===== config.mk =====
export PLATFORM = asap7
export DESIGN_NAME = z80_bus_cycle_ctrl
export DESIGN_NICKNAME = d
export VERILOG_FILES = /design/src/rtl/z80_bus_cycle_ctrl.sv
export SDC_FILE = /design/constraint.sdc
export NUM_CORES = 1
export LEC_CHECK = 0
export BUFFER_PORTS_ARGS = -buffer_cell BUFx2_ASAP7_75t_R
export CAP_MARGIN = 20
export CORE_MARGIN = 1
export CORE_UTILIZATION = 24
export CORNER = WC
export CTS_CLUSTER_DIAMETER = 40
export CTS_CLUSTER_SIZE = 40
export DETAILED_ROUTE_END_ITERATION = 12
export PLACE_DENSITY = 0.45
export SYNTH_ARGS = -nofsm -noshare
export SYNTH_HDL_FRONTEND = slang
export SYNTH_SLANG_ARGS = --single-unit

===== constraint.sdc =====
# times in ps, capacitances in fF
create_clock -name clk -period 420 [get_ports clk]
set_input_delay 21 -clock clk [delete_from_list [all_inputs] [get_ports clk]]
set_output_delay 21 -clock clk [all_outputs]
set_load 1 [all_outputs]

===== src/rtl/z80_bus_cycle_ctrl.sv =====
// Z80 machine-cycle sequencer: one request -> one M1/MEM/IO bus cycle, one clk per T-state.
// Optional refresh phase of M1 (T3/T4) enabled by defining Z80_BUS_REFRESH_EN.
module z80_bus_cycle_ctrl #(
    parameter int WAIT_LIMIT = 0,
    parameter int TCYC_W     = 4
) (
    input  logic              clk,
    input  logic              reset,
    input  logic              req,
    input  logic [2:0]        req_type,
    input  logic [15:0]       req_addr,
    input  logic [7:0]        req_wdata,
    input  logic [15:0]       reg_ir,
    output logic              ready,
    output logic              done,
    output logic              err,
    output logic [7:0]        rdata,
    output logic [TCYC_W-1:0] tcycles,
    output logic [15:0]       addr,
    output logic [7:0]        dout,
    output logic              dout_en,
    input  logic [7:0]        din,
    input  logic              wait_n,
    output logic              m1_n,
    output logic              mreq_n,
    output logic              iorq_n,
    output logic              rd_n,
    output logic              wr_n,
    output logic              rfsh_n
);
    localparam int WCNT_W = (WAIT_LIMIT > 1) ? $clog2(WAIT_LIMIT + 1) : 1;

    localparam logic [2:0] TY_M1   = 3'd1;
    localparam logic [2:0] TY_MRD  = 3'd2;
    localparam logic [2:0] TY_MWR  = 3'd3;
    localparam logic [2:0] TY_IORD = 3'd4;
    localparam logic [2:0] TY_IOWR = 3'd5;

    typedef enum logic [2:0] {S_IDLE, S_T1, S_T2, S_TW, S_T3, S_T4, S_ABT} state_t;

    state_t            state, nxt;
    logic [2:0]        typ, typ_n;
    logic [TCYC_W-1:0] cnt, cnt_inc;
    logic [WCNT_W-1:0] wcnt;
    logic              type_ok, acc, lim_hit, fin_n;
    logic              is_m1, is_mrd, is_mwr, is_iord, is_iowr;
    logic              early, on_bus, late;
    logic              m1_d, mreq_d, iorq_d, rd_d, wr_d, rfsh_d, den_d;

    always_comb begin
        type_ok = (req_type >= TY_M1) && (req_type <= TY_IOWR);
        acc     = req && ready && type_ok;
        typ_n   = acc ? req_type : typ;
        lim_hit = (WAIT_LIMIT > 0) && (wcnt == WCNT_W'(WAIT_LIMIT));
        cnt_inc = (cnt == {TCYC_W{1'b1}}) ? cnt : cnt + TCYC_W'(1);

        nxt = state;
        case (state)
            S_IDLE:       nxt = acc ? S_T1 : S_IDLE;
            S_T1:         nxt = S_T2;
            // I/O cycles always insert one wait state; wait_n is then sampled in it
            S_T2:         nxt = (typ == TY_IORD || typ == TY_IOWR || !wait_n) ? S_TW : S_T3;
            S_TW:         nxt = wait_n ? S_T3 : (lim_hit ? S_ABT : S_TW);
            S_T3:         nxt = (typ == TY_M1) ? S_T4 : (acc ? S_T1 : S_IDLE);
            S_T4, S_ABT:  nxt = acc ? S_T1 : S_IDLE;
            default:      nxt = S_IDLE;
        endcase

        fin_n = (nxt == S_T3 && typ_n != TY_M1) || nxt == S_T4 || nxt == S_ABT;

        is_m1   = typ_n == TY_M1;
        is_mrd  = typ_n == TY_MRD;
        is_mwr  = typ_n == TY_MWR;
        is_iord = typ_n == TY_IORD;
        is_iowr = typ_n == TY_IOWR;
        early   = nxt == S_T1 || nxt == S_T2 || nxt == S_TW;
        on_bus  = early || nxt == S_T3;
        late    = nxt == S_T2 || nxt == S_TW || nxt == S_T3;

        m1_d   = is_m1 && early;
        mreq_d = (is_m1 && early) || ((is_mrd || is_mwr) && on_bus);
        rd_d   = (is_m1 && early) || (is_mrd && on_bus) || (is_iord && late);
        wr_d   = (is_mwr || is_iowr) && late;
        iorq_d = (is_iord || is_iowr) && late;
        den_d  = (is_mwr || is_iowr) && on_bus;
        rfsh_d = 1'b0;
`ifdef Z80_BUS_REFRESH_EN
        if (is_m1 && (nxt == S_T3 || nxt == S_T4)) rfsh_d = 1'b1;
        if (is_m1 && nxt == S_T3) mreq_d = 1'b1;
`endif
    end

    // Outputs are registered from the next state so strobes line up with the T-state they belong to.
    always_ff @(posedge clk or posedge reset) begin
        if (reset) begin
            state   <= S_IDLE;
            typ     <= 3'd0;
            cnt     <= '0;
            wcnt    <= '0;
            ready   <= 1'b1;
            done    <= 1'b0;
            err     <= 1'b0;
            rdata   <= 8'd0;
            tcycles <= '0;
            addr    <= 16'd0;
            dout    <= 8'd0;
            dout_en <= 1'b0;
            m1_n    <= 1'b1;
            mreq_n  <= 1'b1;
            iorq_n  <= 1'b1;
            rd_n    <= 1'b1;
            wr_n    <= 1'b1;
            rfsh_n  <= 1'b1;
        end else begin
            state <= nxt;
            if (acc) begin
                typ  <= req_type;
                addr <= req_addr;
                cnt  <= TCYC_W'(1);
                if (is_mwr || is_iowr) dout <= req_wdata;
            end else begin
                if (state != S_IDLE) cnt <= cnt_inc;
`ifdef Z80_BUS_REFRESH_EN
                if (typ == TY_M1 && nxt == S_T3) addr <= reg_ir;
`endif
            end

            if (nxt == S_TW) wcnt <= (state == S_TW) ? wcnt + WCNT_W'(1) : WCNT_W'(1);

            if (typ == TY_M1 && (state == S_T2 || state == S_TW) && nxt == S_T3)
                rdata <= din;
            else if ((typ == TY_MRD || typ == TY_IORD) && state == S_T3)
                rdata <= din;

            if (fin_n) tcycles <= cnt_inc;
            done    <= fin_n;
            err     <= nxt == S_ABT;
            ready   <= nxt == S_IDLE || fin_n;
            dout_en <= den_d;
            m1_n    <= ~m1_d;
            mreq_n  <= ~mreq_d;
            iorq_n  <= ~iorq_d;
            rd_n    <= ~rd_d;
            wr_n    <= ~wr_d;
            rfsh_n  <= ~rfsh_d;
        end
    end

`ifndef Z80_BUS_REFRESH_EN
    logic unused_ir;
    assign unused_ir = ^reg_ir;
`endif
endmodule


===== asap7_excerpts/config.mk =====
# Some lines of asap7/config.mk
# A value set with ?= is a default, which the design's own settings replace.
export DONT_USE_CELLS          = *x1p*_ASAP7* *xp*_ASAP7*
export DONT_USE_CELLS          += SDF* ICG*
export IO_PLACER_H             ?= M4
export IO_PLACER_V             ?= M5
export PLACE_DENSITY ?= 0.60
export MIN_ROUTING_LAYER       ?= M2
export MIN_CLK_ROUTING_LAYER   ?= M4
export MAX_ROUTING_LAYER       ?= M7

===== asap7_excerpts/tech.lef =====
# Some lines of asap7/lef/asap7_tech_1x_201209.lef
LAYER M2
  TYPE ROUTING ;
  DIRECTION HORIZONTAL ;
  WIDTH 0.018 ;
  PITCH 0.045 0.036 ;
END M2
LAYER M3
  TYPE ROUTING ;
  DIRECTION VERTICAL ;
  PITCH 0.036 ;
  WIDTH 0.018 ;
END M3
LAYER M4
  TYPE ROUTING ;
  DIRECTION HORIZONTAL ;
  PITCH 0.048 ;
  WIDTH 0.024 ;
END M4
LAYER M5
  TYPE ROUTING ;
  DIRECTION VERTICAL ;
  PITCH 0.048 ;
  WIDTH 0.024 ;
END M5
LAYER M6
  TYPE ROUTING ;
  DIRECTION HORIZONTAL ;
  PITCH 0.064 ;
  WIDTH 0.032 ;
END M6
LAYER M7
  TYPE ROUTING ;
  DIRECTION VERTICAL ;
  PITCH 0.064 ;
  WIDTH 0.032 ;
  TYPE ROUTING ;
  DIRECTION VERTICAL ;
END M7
# Some lines of asap7/lef/asap7sc7p5t_28_R_1x_220121a.lef
SITE asap7sc7p5t
  CLASS CORE ;
  SIZE 0.054 BY 0.270 ;
END asap7sc7p5t

===== asap7_excerpts/setRC.tcl =====
# Some lines of asap7/setRC.tcl
# kohm/um and fF/um, for estimates until the routed wires are extracted.
set_layer_rc -layer M2 -resistance 4.62311E-02 -capacitance 1.84542E-01
set_layer_rc -layer M3 -resistance 3.63251E-02 -capacitance 1.53955E-01
set_layer_rc -layer M4 -resistance 2.03083E-02 -capacitance 1.89434E-01
set_layer_rc -layer M5 -resistance 1.93005E-02 -capacitance 1.71593E-01
set_layer_rc -layer M6 -resistance 1.18619E-02 -capacitance 1.76146E-01
set_layer_rc -layer M7 -resistance 1.25311E-02 -capacitance 1.47030E-01
set_wire_rc -signal -resistance 3.23151E-02 -capacitance 1.73323E-01
set_wire_rc -clock -resistance 5.13971E-02 -capacitance 1.44549E-01

===== asap7_excerpts/cells.lib =====
/* Excerpt of the cell library that the flow read, with its values unchanged. It holds, for a
   selection of cell families, the type with the most total area after synthesis of run 1. Some
   cells of the worst setup path after layout of run 1 are included. Delay tables are given for some
   arcs of that path, cut to the rows and columns near its slews and loads. The other tables are
   samples, cut to their first index points. Units and nominal conditions, the same in each file,
   are given once. Everything else is left out. */
/* asap7/lib/NLDM/asap7sc7p5t_AO_RVT_SS_nldm_211120.lib.gz */
library (asap7sc7p5t_AO_RVT_SS_nldm_211120) {
  delay_model : table_lookup;
  capacitive_load_unit (1,ff);
  leakage_power_unit : "1pW";
  time_unit : "1ps";
  voltage_unit : "1V";
  nom_temperature : 100;
  nom_voltage : 0.63;
  operating_conditions (PVT_0P63V_100C) {
    process : 1;
    temperature : 100;
    voltage : 0.63;
  }
  lu_table_template (delay_template_7x7_x1) {
    variable_1 : input_net_transition;
    variable_2 : total_output_net_capacitance;
  }
  cell (AO31x2_ASAP7_75t_R) {
    area : 0.23328;
    pin (Y) {
      direction : output;
      function : "(A1 * A2 * A3) + (B)";
      timing () {
        related_pin : "A1";
        timing_sense : positive_unate;
        timing_type : combinational;
        cell_fall (delay_template_7x7_x1) {
          index_1 ("20, 40, 80");
          index_2 ("1.44, 2.88, 5.76");
          values ( \
            "30.9029, 35.4777, 43.3026", \
            "35.2727, 39.8991, 47.7814", \
            "41.3038, 46.191, 54.3097" \
          );
        }
      }
    }
    pin (A1) {
      direction : input;
      capacitance : 1.02485;
    }
    pin (A2) {
      direction : input;
      capacitance : 0.952211;
    }
    pin (A3) {
      direction : input;
      capacitance : 0.942882;
    }
    pin (B) {
      direction : input;
      capacitance : 0.85922;
    }
  }
}
/* asap7/lib/NLDM/asap7sc7p5t_INVBUF_RVT_SS_nldm_220122.lib.gz */
library (asap7sc7p5t_INVBUF_RVT_SS_nldm_211120) {
  cell (INVx1_ASAP7_75t_R) {
    area : 0.04374;
    leakage_power () {
      value : 707.158;
    }
    pin (Y) {
      direction : output;
      function : "!A";
    }
    pin (A) {
      direction : input;
      capacitance : 0.578766;
    }
  }
}
/* asap7/lib/NLDM/asap7sc7p5t_OA_RVT_SS_nldm_211120.lib.gz */
library (asap7sc7p5t_OA_RVT_SS_nldm_211120) {
  lu_table_template (delay_template_7x7_x1) {
    variable_1 : input_net_transition;
    variable_2 : total_output_net_capacitance;
  }
  cell (OA211x2_ASAP7_75t_R) {
    area : 0.11664;
    pin (Y) {
      direction : output;
      function : "(A1 * B * C) + (A2 * B * C)";
      timing () {
        related_pin : "A1";
        timing_sense : positive_unate;
        timing_type : combinational;
        cell_fall (delay_template_7x7_x1) {
          index_1 ("20, 40");
          index_2 ("1.44, 2.88");
          values ( \
            "52.2261, 58.3237", \
            "56.8861, 62.9885" \
          );
        }
      }
    }
    pin (A1) {
      direction : input;
      capacitance : 0.452518;
    }
    pin (A2) {
      direction : input;
      capacitance : 0.481403;
    }
    pin (B) {
      direction : input;
      capacitance : 0.364942;
    }
    pin (C) {
      direction : input;
      capacitance : 0.375156;
    }
  }
  cell (OA21x2_ASAP7_75t_R) {
    area : 0.10206;
    leakage_power () {
      value : 2495.68;
    }
    pin (Y) {
      direction : output;
      function : "(A1 * B) + (A2 * B)";
    }
    pin (A1) {
      direction : input;
      capacitance : 0.513005;
    }
    pin (A2) {
      direction : input;
      capacitance : 0.542924;
    }
    pin (B) {
      direction : input;
      capacitance : 0.531608;
    }
  }
}
/* asap7/lib/NLDM/asap7sc7p5t_SEQ_RVT_SS_nldm_220123.lib */
library (asap7sc7p5t_SEQ_RVT_SS_nldm_220123) {
  lu_table_template (delay_template_7x7) {
    variable_1 : input_net_transition;
    variable_2 : total_output_net_capacitance;
  }
  power_lut_template (passive_power_template_7x1) {
    variable_1 : input_transition_time;
  }
  cell (DFFASRHQNx1_ASAP7_75t_R) {
    area : 0.37908;
    leakage_power () {
      value : 4004.39;
    }
    pin (QN) {
      direction : output;
      function : "IQN";
      timing () {
        related_pin : "CLK";
        timing_sense : non_unate;
        timing_type : rising_edge;
        cell_rise (delay_template_7x7) {
          index_1 ("20, 40, 80");
          index_2 ("2.88, 5.76, 11.52");
          values ( \
            "102.605, 124.919, 163.711", \
            "109.524, 131.846, 170.7", \
            "120.426, 142.748, 181.592" \
          );
        }
      }
    }
    pin (CLK) {
      direction : input;
      capacitance : 0.433982;
      internal_power () {
        when : "(!D * !RESETN * !SETN * !QN)";
        rise_power (passive_power_template_7x1) {
          index_1 ("5, 10");
          values ( \
            "0.212268, 0.210696" \
          );
        }
      }
    }
    pin (D) {
      direction : input;
      capacitance : 0.527811;
    }
    pin (RESETN) {
      direction : input;
      capacitance : 0.704025;
    }
    pin (SETN) {
      direction : input;
      capacitance : 1.02641;
    }
    ff (IQN,IQNN) {
      clear : "!SETN";
      clocked_on : "CLK";
      next_state : "!D";
      preset : "!RESETN";
    }
  }
}
/* asap7/lib/NLDM/asap7sc7p5t_SIMPLE_RVT_SS_nldm_211120.lib.gz */
library (asap7sc7p5t_SIMPLE_RVT_SS_nldm_211120) {
  lu_table_template (delay_template_7x7_x1) {
    variable_1 : input_net_transition;
    variable_2 : total_output_net_capacitance;
  }
  cell (NAND2x1_ASAP7_75t_R) {
    area : 0.08748;
    leakage_power () {
      value : 1019.9;
    }
    pin (Y) {
      direction : output;
      function : "(!A) + (!B)";
    }
    pin (A) {
      direction : input;
      capacitance : 0.924899;
    }
    pin (B) {
      direction : input;
      capacitance : 0.924444;
    }
  }
  cell (NAND2x2_ASAP7_75t_R) {
    area : 0.1458;
    pin (Y) {
      direction : output;
      function : "(!A) + (!B)";
      timing () {
        related_pin : "A";
        timing_sense : negative_unate;
        timing_type : combinational;
        cell_rise (delay_template_7x7_x1) {
          index_1 ("20, 40");
          index_2 ("2.88, 5.76");
          values ( \
            "24.9434, 34.3372", \
            "32.4294, 42.0363" \
          );
        }
      }
    }
    pin (A) {
      direction : input;
      capacitance : 1.79122;
    }
    pin (B) {
      direction : input;
      capacitance : 1.91095;
    }
  }
}

Word level (Yosys, flattened, before mapping)
Cells that the tools add are included.
{ "totals": {"reg_bits": 55, "input_bits": 55, "out_inout_bits": 46, "wordCells": 98} }
{ "op_classes": {"addsub": 1, "order_cmp": 2, "n_eq_ne": 23, "mux": 11, "bitwise_logic": 5, "reduce_logical": 40} }
{ "ops": {"columns": ["cell", "n"], "rows": [
  ["equality test 3 bit (second input constant)", 10],
  ["equality test 3 x 2 -> 1 bit (second input constant)", 7],
  ["logical OR 1 bit", 18],
  ["two-way mux 8 bit", 2],
  ["case mux 3 bit (5 select lines)", 1],
  ["logical AND 1 bit", 14],
  ["equality test 3 x 1 -> 1 bit (second input constant)", 4],
  ["two-way mux 3 bit", 4],
  ["two-way mux 4 bit", 3],
  ["zero test 3 bit", 2],
  ["NOT 1 bit", 5],
  ["adder 4 x 1 -> 4 bit (second input constant)", 1],
  ["equality test 4 bit (second input constant)", 1],
  ["nonzero test 2 bit", 2],
  [">= comparator 3 x 1 -> 1 bit (second input constant)", 1],
  ["less-or-equal comparator 3 bit (second input constant)", 1],
  ["inequality test 3 x 1 -> 1 bit (second input constant)", 1],
  ["nonzero test 3 bit", 1],
  ["OR reduction 3 bit", 1],
  ["AND reduction 2 bit", 1],
  ["zero test 1 bit", 1],
  ["two-way mux 1 bit", 1]
]} }

Depth between registers and ports, before layout
Gate-level depths: netlist of run 1.
{ "depth": {"depth_word": 14, "depth_mapped": 10, "depth_no_buf": 7} }

Worst setup path after synthesis of run 1
Ideal clock, no wire load.
{ "synth_path": {"path_type": "register -> register", "startpoint": "reg ready", "endpoint": "reg dout_en", "setup_ps": 34.2, "t_arrival_ps": 411.6, "required_time_ps": 385.8, "setup_slack_ps": -25.8, "stages_incl_launch_ff": 8, "path_buffers": 1, "synth_period_minus_slack_ps": 445.8, "cell_sequence": "DFFASRHQNx1 > INVx2 > OA211x2 > OA211x2 > BUFx6f > XNOR2x1 > AND2x2 > OA21x2"} }
{ "synth_via": {"elab_chain_cells": 10, "word_cells_on_any_way": 17, "classes_between": "eq/ne: 6; mux: 4; reduce/logical: 7"} }
{ "synth_lines": {"columns": ["element", "line_no", "text"], "rows": [
  ["from (decl)", "14", "output logic ready,"],
  ["from (signal assigned)", "138", "ready <= nxt == S_IDLE || fin_n;"],
  ["logical AND 1 bit * (2 in a row)", "52", "acc = req && ready && type_ok;"],
  ["two-way mux 1 bit", "59, 64, 65", null],
  ["two-way mux 3 bit", "64", "S_T3: nxt = (typ == TY_M1) ? S_T4 : (acc ? S_T1 : S_IDLE);"],
  ["case mux 3 bit (5 select lines)", "58", "case (state)"],
  ["equality test 3 x 1 -> 1 bit or equality test 3 x 2 -> 1 bit (tied branches)", "76", "early = nxt == S_T1 || nxt == S_T2 || nxt == S_TW;"],
  ["logical OR 1 bit (2 in a row)", "76", null],
  ["logical OR 1 bit", "77", "on_bus = early || nxt == S_T3;"],
  ["logical AND 1 bit *", "85", "den_d = (is_mwr || is_iowr) && on_bus;"],
  ["named net den_d", "48", "logic m1_d, mreq_d, iorq_d, rd_d, wr_d, rfsh_d, den_d;"],
  ["to (signal assigned)", "139", "dout_en <= den_d;"],
  ["to (decl)", "21", "output logic dout_en,"]
]} }
The timed path passes the listed nets; every way through them passes the cells marked *.
A chain may end at the register's enable or synchronous reset.

Worst setup path after layout of run 1
{ "layout_path": {"startpoint": "reg ready", "endpoint": "reg tcycles[1]"} }
{ "layout_via": {"elab_chain_cells": 9, "word_cells_on_any_way": 13, "classes_between": "eq/ne: 4; mux: 4; reduce/logical: 5"} }
{ "layout_lines": {"columns": ["element", "line_no", "text"], "rows": [
  ["logical AND 1 bit * (2 in a row)", "52", null],
  ["two-way mux 1 bit", "59, 64, 65", null],
  ["two-way mux 3 bit", "64", null],
  ["case mux 3 bit (5 select lines)", "58", null],
  ["equality test 3 bit", "69", "fin_n = (nxt == S_T3 && typ_n != TY_M1) || nxt == S_T4 || nxt == S_ABT;"],
  ["logical AND 1 bit", "69", null],
  ["logical OR 1 bit", "69", null],
  ["logical OR 1 bit *", "69", null],
  ["named net fin_n", "45", "logic type_ok, acc, lim_hit, fin_n;"],
  ["to (signal assigned)", "135", "if (fin_n) tcycles <= cnt_inc;"],
  ["to (decl)", "18", "output logic [TCYC_W-1:0] tcycles,"]
]} }
Marked as above.

Cells and area after synthesis of run 1, for the excerpt's cell types
{ "synth_cells_by_type": {"columns": ["cell_type", "n", "total_area_um2"], "rows": [
  ["DFFASRHQNx1", 54, 20.470],
  ["OA21x2", 29, 2.960],
  ["INVx1", 57, 2.493],
  ["NAND2x1", 28, 2.449],
  ["NAND2x2", 4, 0.583],
  ["OA211x2", 5, 0.583],
  ["AO31x2", 2, 0.467],
  ["types not in the excerpt (26)", 106, 10.323],
  ["all cells", 285, 40.328]
]} }

Worst setup path after layout of run 1, arc by arc
With extracted wires. A load is pins plus wire; the timer also models wire resistance, so a delay can differ from the table's value at that load.
{ "layout_path_start": {"path_type": "register -> register", "launch_clk_at_ps": 87.3} }
{ "layout_arcs": {"columns": ["cell_type", "arc", "edge_in_out", "input_wire_delay_ps", "input_slew_ps", "fanout", "load_cap_fF", "arc_delay_ps", "t_out_ps"], "rows": [
  ["DFFASRHQNx1", "CLK->QN", "rise->rise", 0.0, 48.1, 4, 3.06, 113.0, 200.4],
  ["INVx2", "A->Y", "rise->fall", 0.3, 65.4, 3, 1.64, 21.9, 222.6],
  ["OA211x2", "B->Y", "fall->fall", 0.1, 23.3, 1, 0.65, 55.3, 278.0],
  ["OA211x2", "A1->Y", "fall->fall", 0.1, 20.2, 2, 2.25, 55.6, 333.7],
  ["BUFx3", "A->Y", "fall->fall", 0.1, 28.5, 5, 4.35, 39.0, 372.7],
  ["AO31x2", "A1->Y", "fall->fall", 0.7, 23.3, 5, 4.56, 40.1, 413.6],
  ["NAND2x2", "A->Y", "fall->rise", 1.2, 31.7, 5, 4.05, 33.0, 447.8],
  ["AO21x1", "A1->Y", "rise->rise", 0.4, 41.9, 1, 0.56, 31.7, 479.9]
]} }
{ "layout_path_end": {"t_arrival_ps": 480.0, "required_time_ps": 477.8, "setup_slack_ps": -2.1} }

==> out/results.tsv, run 1 <==
metric	value	unit
hold_viol	0	
clockBufferDepth	2	
vdd.ir_drop.worst	2.187	mV
grt_setup_unrepaired	yes	
start_kind	register	
io_buffers	82	
diodes	0	
fin_ws	-2.141	ps
drt_iter0_drc	51	
die_y	14.96	µm
slowest_stage	DFFASRHQNx1	
final_cell_mix	168 x BUFx2, 56 x INVx1, 55 x TIEHIx1	
totalWireLength	866	µm
cpPeakStageDelay	113	ps
cts_sinks	54	
whs	8.829	ps
syn_inst	285	
final_common_cell	BUFx2	
critPathBufInv	2	
finalSetupViolations	8	
drt_pass1_iterations	2	
io-pin-count	101	
place.detailed.hpwl	631.1	µm
initial_utilization	24.62	%
crit_family	compound AO/OA/AOI/OAI gates	
crit_fanout	5	
grt_pass1_vias	3084	
netlist_area	40.33	µm²
min_period	422.1	ps
die_w	14.96	µm
htree_levels	2	
clk_latency	87	ps
gr-total-overflow	0	
synth_cell_types	33	
place_inst	521	
drive_above_1_share	50.39	%
synth_seq_area_share	50.76	%
vias	3158	
wl_per_cell	1.439	µm
syn_avg_cell_area	0.1415	µm²
cts_root_buffer	BUFx4	
drc	0	
fin_skew	8.471	ps
relSlewSlack	36.81	%
cap_violations	0	
fin_crit_sh	100.5	%
gr-usage-all-layers	4.735	%
placed_area	52.12	µm²
cp.arrival	480	ps
clk_pin_slew	48	ps
coreArea	163.8	µm²
hold_path_class	primary input to register	
fmax	2369	MHz
cts_buffers	5	
antenna_left	0	
p_per_area	11350	nW/µm²
worst_slew_pin_slew	202.2	ps
instances_no_fill	602	
dieArea	223.9	µm²
ys_seq_elements	54	
postLayoutCoreUtil	35.99	%
path_cells	INVx2, OA211x2, OA211x2, BUFx3, AO31x2, NAND2x2, AO21x1	
viasPerCell	5.246	
finalMaxSlewViolations	0	
yosys_warnings	1	
path_class	register to register	
place_congestion	0.5187	
grt_start_max_net_pins	42	
critPathCaptureType	register	
final_area	58.95	µm²
cpMostUsedCell	OA211x2	
p_leak	0.5610	µW
cts_tree	built	
grt_pass1_wl	1414	µm
area_growth	46.17	%
violations	setup timing	
crit_required	478	ps
rows	47	
status	complete, but fails checks	
final_nets	562	
[metrics by stage]
stage	setup slack, ps	TNS, ps	total power (µW)
floorplan	-20.92	-212.7	493.3
global placement	-10.92	-90.64	579.3
detailed placement	-15.52	-128.3	581.7
CTS	-1.508	-7.332	665.7
global route	-15.49	-174.1	701.5
finish	-2.141	-5.943	668.9
[sequential cells by signal, indices dropped and copies added, names as in the netlist, 3 cells and up]
name	flops
addr	16
cnt	4
dout	8
rdata	8
state	3
tcycles	4
typ	3
[cell usage after synthesis]
library cell	number	area [µm²]
AND3x1	5	0.4374
AO32x1	3	0.3499
OR2x2	1	0.08748
TIELOx1	1	0.04374
INVx2	3	0.1750
NAND2x2	4	0.5832
MAJx2	1	0.1312
AOI22x1	1	0.1458
NAND3x2	1	0.2916
DFFASRHQNx1	54	20.47
NAND2x1	28	2.449
AND4x1	2	0.2041
AO21x2	1	0.1021
OA21x2	29	2.960
OR4x1	5	0.5103
OR3x1	7	0.6124
NOR3x1	1	0.1604
AND2x2	7	0.6124
INVx1	57	2.493
NOR2x1	13	1.137
TIEHIx1	1	0.04374
BUFx3	2	0.1750
AO22x1	1	0.1312
BUFx6f	6	0.8748
OAI21x1	5	0.5832
BUFx2	13	0.9477
OA211x2	5	0.5832
OR5x1	1	0.1166
AO31x2	2	0.4666
AOI21x1	2	0.2333
AND3x4	1	0.2041
XNOR2x1	1	0.1750
AO21x1	21	1.837
[power breakdown]
group / switching (µW) / internal [µW]
Clock: 38.4 / 27.8
Sequential: 40.6 / 206
Combinational: 159 / 197
Total: 238 / 430
[cell type report]
cell class	instances	area (µm²)
inverter	60	2.697
tie	56	2.449
tap	94	2.741
clock buffer	7	0.7873
timing repair buffer	182	14.10
fill	859	104.8
sequential	54	20.47
multi-input combinational	148	15.60
clock inverter	1	0.1021
[tightest hold or removal path, stage by stage]
cell	delay (ps)
BUFx2	23
BUFx2	26
BUFx2	26
AO21x1	30
[final timing paths]
| check | startpoint | to | slack, ps | depth (start not counted) |
|---|---|---|---|---|
| setup reg to reg | ready$_DFF_PP1_ | tcycles[1]$_DFFE_PP0P_ | -2 | 7 |
| max in group asynchronous | reset | addr[11]$_DFFE_PP0P_ | 248 | 5 |
| hold reg to reg | tcycles[0]$_DFFE_PP0P_ | tcycles[0]$_DFFE_PP0P_ | 82 | 1 |
| min in group asynchronous | reset | rdata[5]$_DFFE_PP0P_ | 27 | 4 |
| setup / recovery | ready$_DFF_PP1_ | tcycles[1]$_DFFE_PP0P_ | -2 | 7 |
| hold / removal | din[5] | rdata[5]$_DFFE_PP0P_ | 9 | 4 |
[logic make-up after synthesis]
| family | share of synthesized area, % |
|---|---|
| DFF | 50.76 |
| other | 0.2169 |
| AOI/OAI and AO/OA | 18.33 |
| buffers and inverters | 11.57 |
| adders and majority gates | 0.3254 |
| xor gates and xnor gates | 0.4338 |
| and+or+nand+nor | 18.37 |
[repair_timing]
| item | in CTS | in global routing |
|---|---|---|
| hold buffers | 66 | 1 |
| setup buffers | 3 | 2 |
| gates resized for setup | 1 | 9 |
| gates cloned | 0 | 1 |
| endpoints found under the hold margin | 68 | 1 |
| setup endpoints to repair | 11 | 32 |
| pin swaps | 4 | 1 |
[metal layers]
metal | up-vias | global-route usage, % | wire length, µm
M6 | 0 | 0 | 0
M4 | 62 | 1.118 | 39
M5 | 0 | 2.581 | 58
M3 | 125 | 8.699 | 396
M7 | - | 0 | 0
M2 | 1696 | 10.94 | 370
M1 | 1275 | - | -
No activity file was read; power rests on OpenSTA's default activity.
==> inputs of run 2 (changes only) <==
--- a/config.mk
+++ b/config.mk
@@ -14,6 +14,7 @@
 export CTS_CLUSTER_SIZE = 40
 export DETAILED_ROUTE_END_ITERATION = 12
 export PLACE_DENSITY = 0.45
+export RECOVER_POWER = 100
 export SYNTH_ARGS = -nofsm -noshare
 export SYNTH_HDL_FRONTEND = slang
 export SYNTH_SLANG_ARGS = --single-unit
==> out/results.tsv, run 2 (synthesized netlist as in run 1, its figures left out) <==
metric	value	unit	change
status	complete, but fails checks		unchanged
violations	slew limit, setup timing		was setup timing
hold_path_depth	4		unchanged
grt_start_max_net_pins	42		unchanged
reg2reg_slack	-1	ps	was -2 ps
gr-usage-all-layers	4.735	%	unchanged
cts_tree	built		unchanged
io_buffers	82		unchanged
cp.arrival	479	ps	was 480 ps
grt_setup_unrepaired	yes		unchanged
gr-total-overflow	0		unchanged
cp_num_cells	7		unchanged
dieArea	223.9	µm²	unchanged
worstReg2RegStart	ready$_DFF_PP1_		unchanged
drive_above_1_share	49.80	%	was 50.39%
fin_crit_sh	100.3	%	was 100.5%
relSlewSlack	-83.62	%	was 36.81%
cpMostUsedCell	OA211x2		unchanged
hold_start	din[5]		unchanged
vias	3154		was 3,158
clockBufferDepth	2		unchanged
start_kind	register		unchanged
area_growth	45.45	%	was 46.17%
cts_buffers	5		unchanged
die_y	14.96	µm	unchanged
viasPerCell	5.239		was 5.246
grt_pass1_vias	3084		unchanged
crit_fanout	5		unchanged
critPathBufInv	2		unchanged
p_per_area	11370	nW/µm²	was 11,350 nW/µm²
drc	0		unchanged
final_common_cell	BUFx2		unchanged
htree_levels	2		unchanged
critPathCaptureType	register		unchanged
clk_latency	87	ps	about the same
drt_iter0_drc	48		was 51
place_congestion	0.5187		unchanged
cpPeakStageDelay	113	ps	about the same
wl_m4	39	µm	unchanged
die_w	14.96	µm	unchanged
hold_path_class	primary input to register		unchanged
largest_reg_flops	16		unchanged
wl_per_cell	1.440	µm	was 1.439 µm
drt_pass1_iterations	2		unchanged
place_inst	521		unchanged
worst_slew_pin_slew	587.6	ps	was 202.2 ps
instances_no_fill	602		unchanged
final_area	58.66	µm²	was 58.95 µm²
fmax	2374	MHz	was 2369 MHz
timing.rr.end	tcycles[1]$_DFFE_PP0P_		unchanged
final_cell_mix	169 x BUFx2, 57 x INVx1, 55 x TIEHIx1		was 168 x BUFx2, 56 x INVx1, 55 x TIEHIx1
crit_family	compound AO/OA/AOI/OAI gates		unchanged
vdd.ir_drop.worst	2.180	mV	was 2.187 mV
wl_m2	370	µm	unchanged
diodes	0		unchanged
hold_viol	0		unchanged
cts_root_buffer	BUFx4		unchanged
finalMaxSlewViolations	42		was 0
coreArea	163.8	µm²	unchanged
totalWireLength	867	µm	was 866 µm
place.detailed.hpwl	631.1	µm	unchanged
reg.largest.list	addr (16), dout (8), rdata (8)		unchanged
fin_ws	-1.161	ps	was -2.141 ps
tns	-2.017	ps	was -5.943 ps
total_power	666.9	µW	was 668.9 µW
postLayoutCoreUtil	35.81	%	was 35.99%
io-pin-count	101		unchanged
path_cells	INVx2, OA211x2, OA211x2, BUFx3, AO31x2, NAND2x2, AO21x1		unchanged
final_nets	562		unchanged
p_leak	0.5530	µW	was 0.5610 µW
crit_required	478	ps	about the same
critPathCapture	tcycles[1]$_DFFE_PP0P_		unchanged
clk_pin_slew	48	ps	about the same
placed_area	52.12	µm²	unchanged
finalSetupViolations	4		was 8
grt_pass1_wl	1414	µm	unchanged
initial_utilization	24.62	%	unchanged
fin_skew	8.469	ps	was 8.471 ps
antenna_left	0		unchanged
cts_sinks	54		unchanged
worstSetupStartpoint	ready$_DFF_PP1_		unchanged
min_period	421.2	ps	was 422.1 ps
top_register	addr		unchanged
path_class	register to register		unchanged
slowest_stage	DFFASRHQNx1		unchanged
cap_violations	0		unchanged
routed-wl-m3	398	µm	was 396 µm
r2r_cells	7		unchanged
rows	47		unchanged
==> run 2: final cells by class <==
class | count | area (µm²)
clock buffers | 7 | 0.7873
clock inverters | 1 | 0.1021
fillers | 864 | 105.1
inverters | 60 | 2.668
multi-input cells | 148 | 15.47
flip-flops and latches | 54 | 20.47
well taps | 94 | 2.741
tie cells | 56 | 2.449
repair buffers | 182 | 13.97
==> run 2: worst min-delay path by stage <==
stage | slack, ps | to
after floorplan | 32 | rdata[0]$_DFFE_PP0P_
after global placement | 58 | rdata[6]$_DFFE_PP0P_
after detailed placement | 58 | rdata[5]$_DFFE_PP0P_
after CTS | 2 | rdata[5]$_DFFE_PP0P_
after global routing | 2 | rdata[5]$_DFFE_PP0P_
final | 9 | rdata[5]$_DFFE_PP0P_
==> run 2: report_power, final <==
| part | leakage, µW | switching, µW | total (µW) | internal [µW] |
|---|---|---|---|---|
| sequential | 0.139 | 40.6 | 247 | 206 |
| combinational | 0.399 | 158 | 354 | 196 |
| clock | 0.0152 | 38.4 | 66.2 | 27.8 |
| total | 0.553 | 237 | 667 | 429 |
==> run 2: what timing repair did <==
item,CTS,global route
hold endpoints to repair,68,1
pin swaps,4,1
hold buffers,66,1
cloned,0,1
resized for setup,1,9
setup endpoints to repair,11,32
setup buffers,3,2
==> run 2: per-stage QoR <==
step	hold slack, ps	setup WS [ps]
global placement	57.82	-10.92
finish	8.839	-1.161
detailed placement	58.28	-15.52
CTS	2.341	-1.508
floorplan	31.59	-20.92
global route	2.406	-15.49
==> run 2: worst reg2reg max path, delay by kind of cell, from the launching register on <==
family / cells / stage delay, ps
AO/OA/AOI/OAI: 4 / 184
buffers and inverters: 2 / 60
AND/OR/NAND/NOR: 1 / 34
flip-flops: 1 / 113
==> run 2: routing by layer <==
layer | global-route usage (%) | share of wire [%]
M2 | 10.94 | 43
M3 | 8.699 | 46
M4 | 1.118 | 4.5
M5 | 2.581 | 6.7
M6 | 0 | 0
M7 | 0 | 0
==> inputs of run 3 (changes only) <==
--- a/config.mk
+++ b/config.mk
@@ -15,6 +15,7 @@
 export DETAILED_ROUTE_END_ITERATION = 12
 export PLACE_DENSITY = 0.45
 export RECOVER_POWER = 100
+export SETUP_SLACK_MARGIN = 50.0
 export SYNTH_ARGS = -nofsm -noshare
 export SYNTH_HDL_FRONTEND = slang
 export SYNTH_SLANG_ARGS = --single-unit
==> out/results.tsv, run 3 (synthesized netlist as in run 1, its figures left out) <==
metric	value	unit	change
finalSetupViolations	0		was 4
r2r_cells	6		was 7
gr-total-overflow	0		unchanged
hold_path_class	primary input to register		unchanged
tns	0	ps	was -2.017 ps
largest_reg_flops	16		unchanged
clk_pin_slew	44	ps	was 48 ps
dpl_worst_slack	4.529	ps	was -15.52 ps
whs	8.958	ps	was 8.839 ps
place_inst	524		was 521
totalWireLength	866	µm	was 867 µm
coreArea	163.8	µm²	unchanged
cpPeakStageDelay	118	ps	was 113 ps
cts_tree	built		unchanged
timing.rr.end	dout[2]$_DFFE_PP0P_		was tcycles[1]$_DFFE_PP0P_
clk_latency	87	ps	about the same
instances_no_fill	605		was 602
vdd.ir_drop.worst	2.021	mV	was 2.180 mV
cp.arrival	480	ps	was 479 ps
fin_crit_sh	98.76	%	was 100.3%
start_kind	register		unchanged
p_leak	0.5554	µW	was 0.5530 µW
drc	0		unchanged
grt_pass1_vias	3253		was 3,084
crit_fanout	6		was 5
violations	slew limit		was slew limit, setup timing
grt_pass1_wl	1462	µm	was 1414 µm
gr-usage-all-layers	4.972	%	was 4.735%
final_nets	566		was 562
fillCellCount	863		was 864
status	complete, but fails checks		unchanged
initial_utilization	24.62	%	unchanged
cts_root_buffer	BUFx4		unchanged
clockBufferDepth	2		unchanged
min_period	414.8	ps	was 421.2 ps
hold_viol	0		unchanged
rows	47		unchanged
place_congestion	0.5465		was 0.5187
fin_skew	5.698	ps	was 8.469 ps
worstReg2RegStart	ready$_DFF_PP1_		unchanged
critPathBufInv	1		was 2
reg2reg_slack	5	ps	was -1 ps
crit_required	485	ps	was 478 ps
path_cells	OR4x1, OA211x2, XNOR2x1, BUFx6f, AO21x1, OA21x2		was INVx2, OA211x2, OA211x2, BUFx3, AO31x2, NAND2x2, AO21x1
final_cell_mix	170 x BUFx2, 57 x INVx1, 55 x TIEHIx1		was 169 x BUFx2, 57 x INVx1, 55 x TIEHIx1
cts_buffers	5		unchanged
relSlewSlack	-75.21	%	was -83.62%
wl_per_cell	1.431	µm	was 1.440 µm
die_y	14.96	µm	unchanged
reg.largest.list	addr (16), dout (8), rdata (8)		unchanged
drive_above_1_share	50.10	%	was 49.80%
drt_pass1_iterations	4		was 2
fin_ws	5.208	ps	was -1.161 ps
hold_end	rdata[2]$_DFFE_PP0P_		was rdata[5]$_DFFE_PP0P_
antenna_left	0		unchanged
p_per_area	11260	nW/µm²	was 11,370 nW/µm²
wl_m4	41	µm	was 39 µm
routed-wl-m3	413	µm	was 398 µm
top_register	addr		unchanged
critPathCaptureType	register		unchanged
diodes	0		unchanged
place.detailed.hpwl	630.3	µm	was 631.1 µm
finalMaxSlewViolations	41		was 42
io-pin-count	101		unchanged
viasPerCell	5.256		was 5.239
grt_setup_unrepaired	yes		unchanged
worst_slew_pin_slew	560.7	ps	was 587.6 ps
hold_start	din[2]		was din[5]
slowest_stage	DFFASRHQNx1		unchanged
io_buffers	82		unchanged
path_class	register to register		unchanged
vias	3180		was 3,154
drt_iter0_drc	44		was 48
grt_start_max_net_pins	41		was 42
htree_levels	2		unchanged
wl_m2	357	µm	was 370 µm
area_growth	45.66	%	was 45.45%
cap_violations	0		unchanged
fmax	2411	MHz	was 2374 MHz
dieArea	223.9	µm²	unchanged
hold_path_depth	4		unchanged
cts_sinks	54		unchanged
crit_family	compound AO/OA/AOI/OAI gates		unchanged
final_common_cell	BUFx2		unchanged
die_w	14.96	µm	unchanged
## run 3: through the flow
| step | area [µm²] | util [%] | total power [µW] |
|---|---|---|---|
| after floorplan | 43.16 | - | 493.7 |
| after global placement | 52.27 | 31.91 | 587.9 |
| after detailed placement | 52.27 | 31.91 | 589.2 |
| after CTS | 58.92 | 35.97 | 667.5 |
| after global routing | 58.74 | 35.87 | 695.5 |
| final | 58.74 | 35.87 | 661.3 |
## run 3: layout make-up
| class | instances | area (µm²) | area share, % |
|---|---|---|---|
| timing repair buffer | 186 | 14.23 | 24.22 |
| tie | 56 | 2.449 | 4.170 |
| clock inverter | 1 | 0.07290 | 0.1241 |
| sequential | 54 | 20.47 | 34.85 |
| multi-input combinational | 148 | 15.43 | 26.26 |
| inverter | 60 | 2.668 | 4.542 |
| clock buffer | 6 | 0.6853 | 1.167 |
| tap | 94 | 2.741 | 4.666 |
## run 3: how the worst max path moves through the flow
stage | startpoint | endpoint | slack [ps] | cells past startpoint
floorplan | ready$_DFF_PP1_ | dout[0]$_DFFE_PP0P_ | -20 | 7
global placement | ready$_DFF_PP1_ | done$_DFF_PP0_ | 6 | 7
detailed placement | ready$_DFF_PP1_ | done$_DFF_PP0_ | 5 | 7
CTS | ready$_DFF_PP1_ | dout[3]$_DFFE_PP0P_ | 3 | 7
global route | ready$_DFF_PP1_ | dout[3]$_DFFE_PP0P_ | -11 | 7
finish | ready$_DFF_PP1_ | dout[2]$_DFFE_PP0P_ | 5 | 6
## run 3: layer usage
| layer | share of wire, % | track usage, % | up-vias |
|---|---|---|---|
| M4 | 4.7 | 1.555 | 64 |
| M7 | 0 | 0 | - |
| M5 | 6.2 | 2.454 | 0 |
| M2 | 41 | 10.46 | 1713 |
| M3 | 48 | 9.881 | 122 |
| M6 | 0 | 0 | 0 |
| M1 | - | - | 1281 |
## run 3: power by group
group / total [µW] / switching, µW / internal [µW]
combinational: 356 / 158 / 197
clock: 61.0 / 36.9 / 24.0
sequential: 245 / 38.5 / 206
total: 661 / 234 / 427
## run 3: what timing repair did
item,4_1_cts,5_1_grt
gates resized for setup,12,9
setup buffers,5,0
hold buffers,66,0
cloned,3,0
pin swaps,4,4
endpoints found under the setup margin,44,45
endpoints found under the hold margin,66,0
## run 3: tightest hold or removal path: cells and delay by family
kind | cells | cell delay (ps)
buffers and inverters | 3 | 76
AOI/OAI and AO/OA | 1 | 28
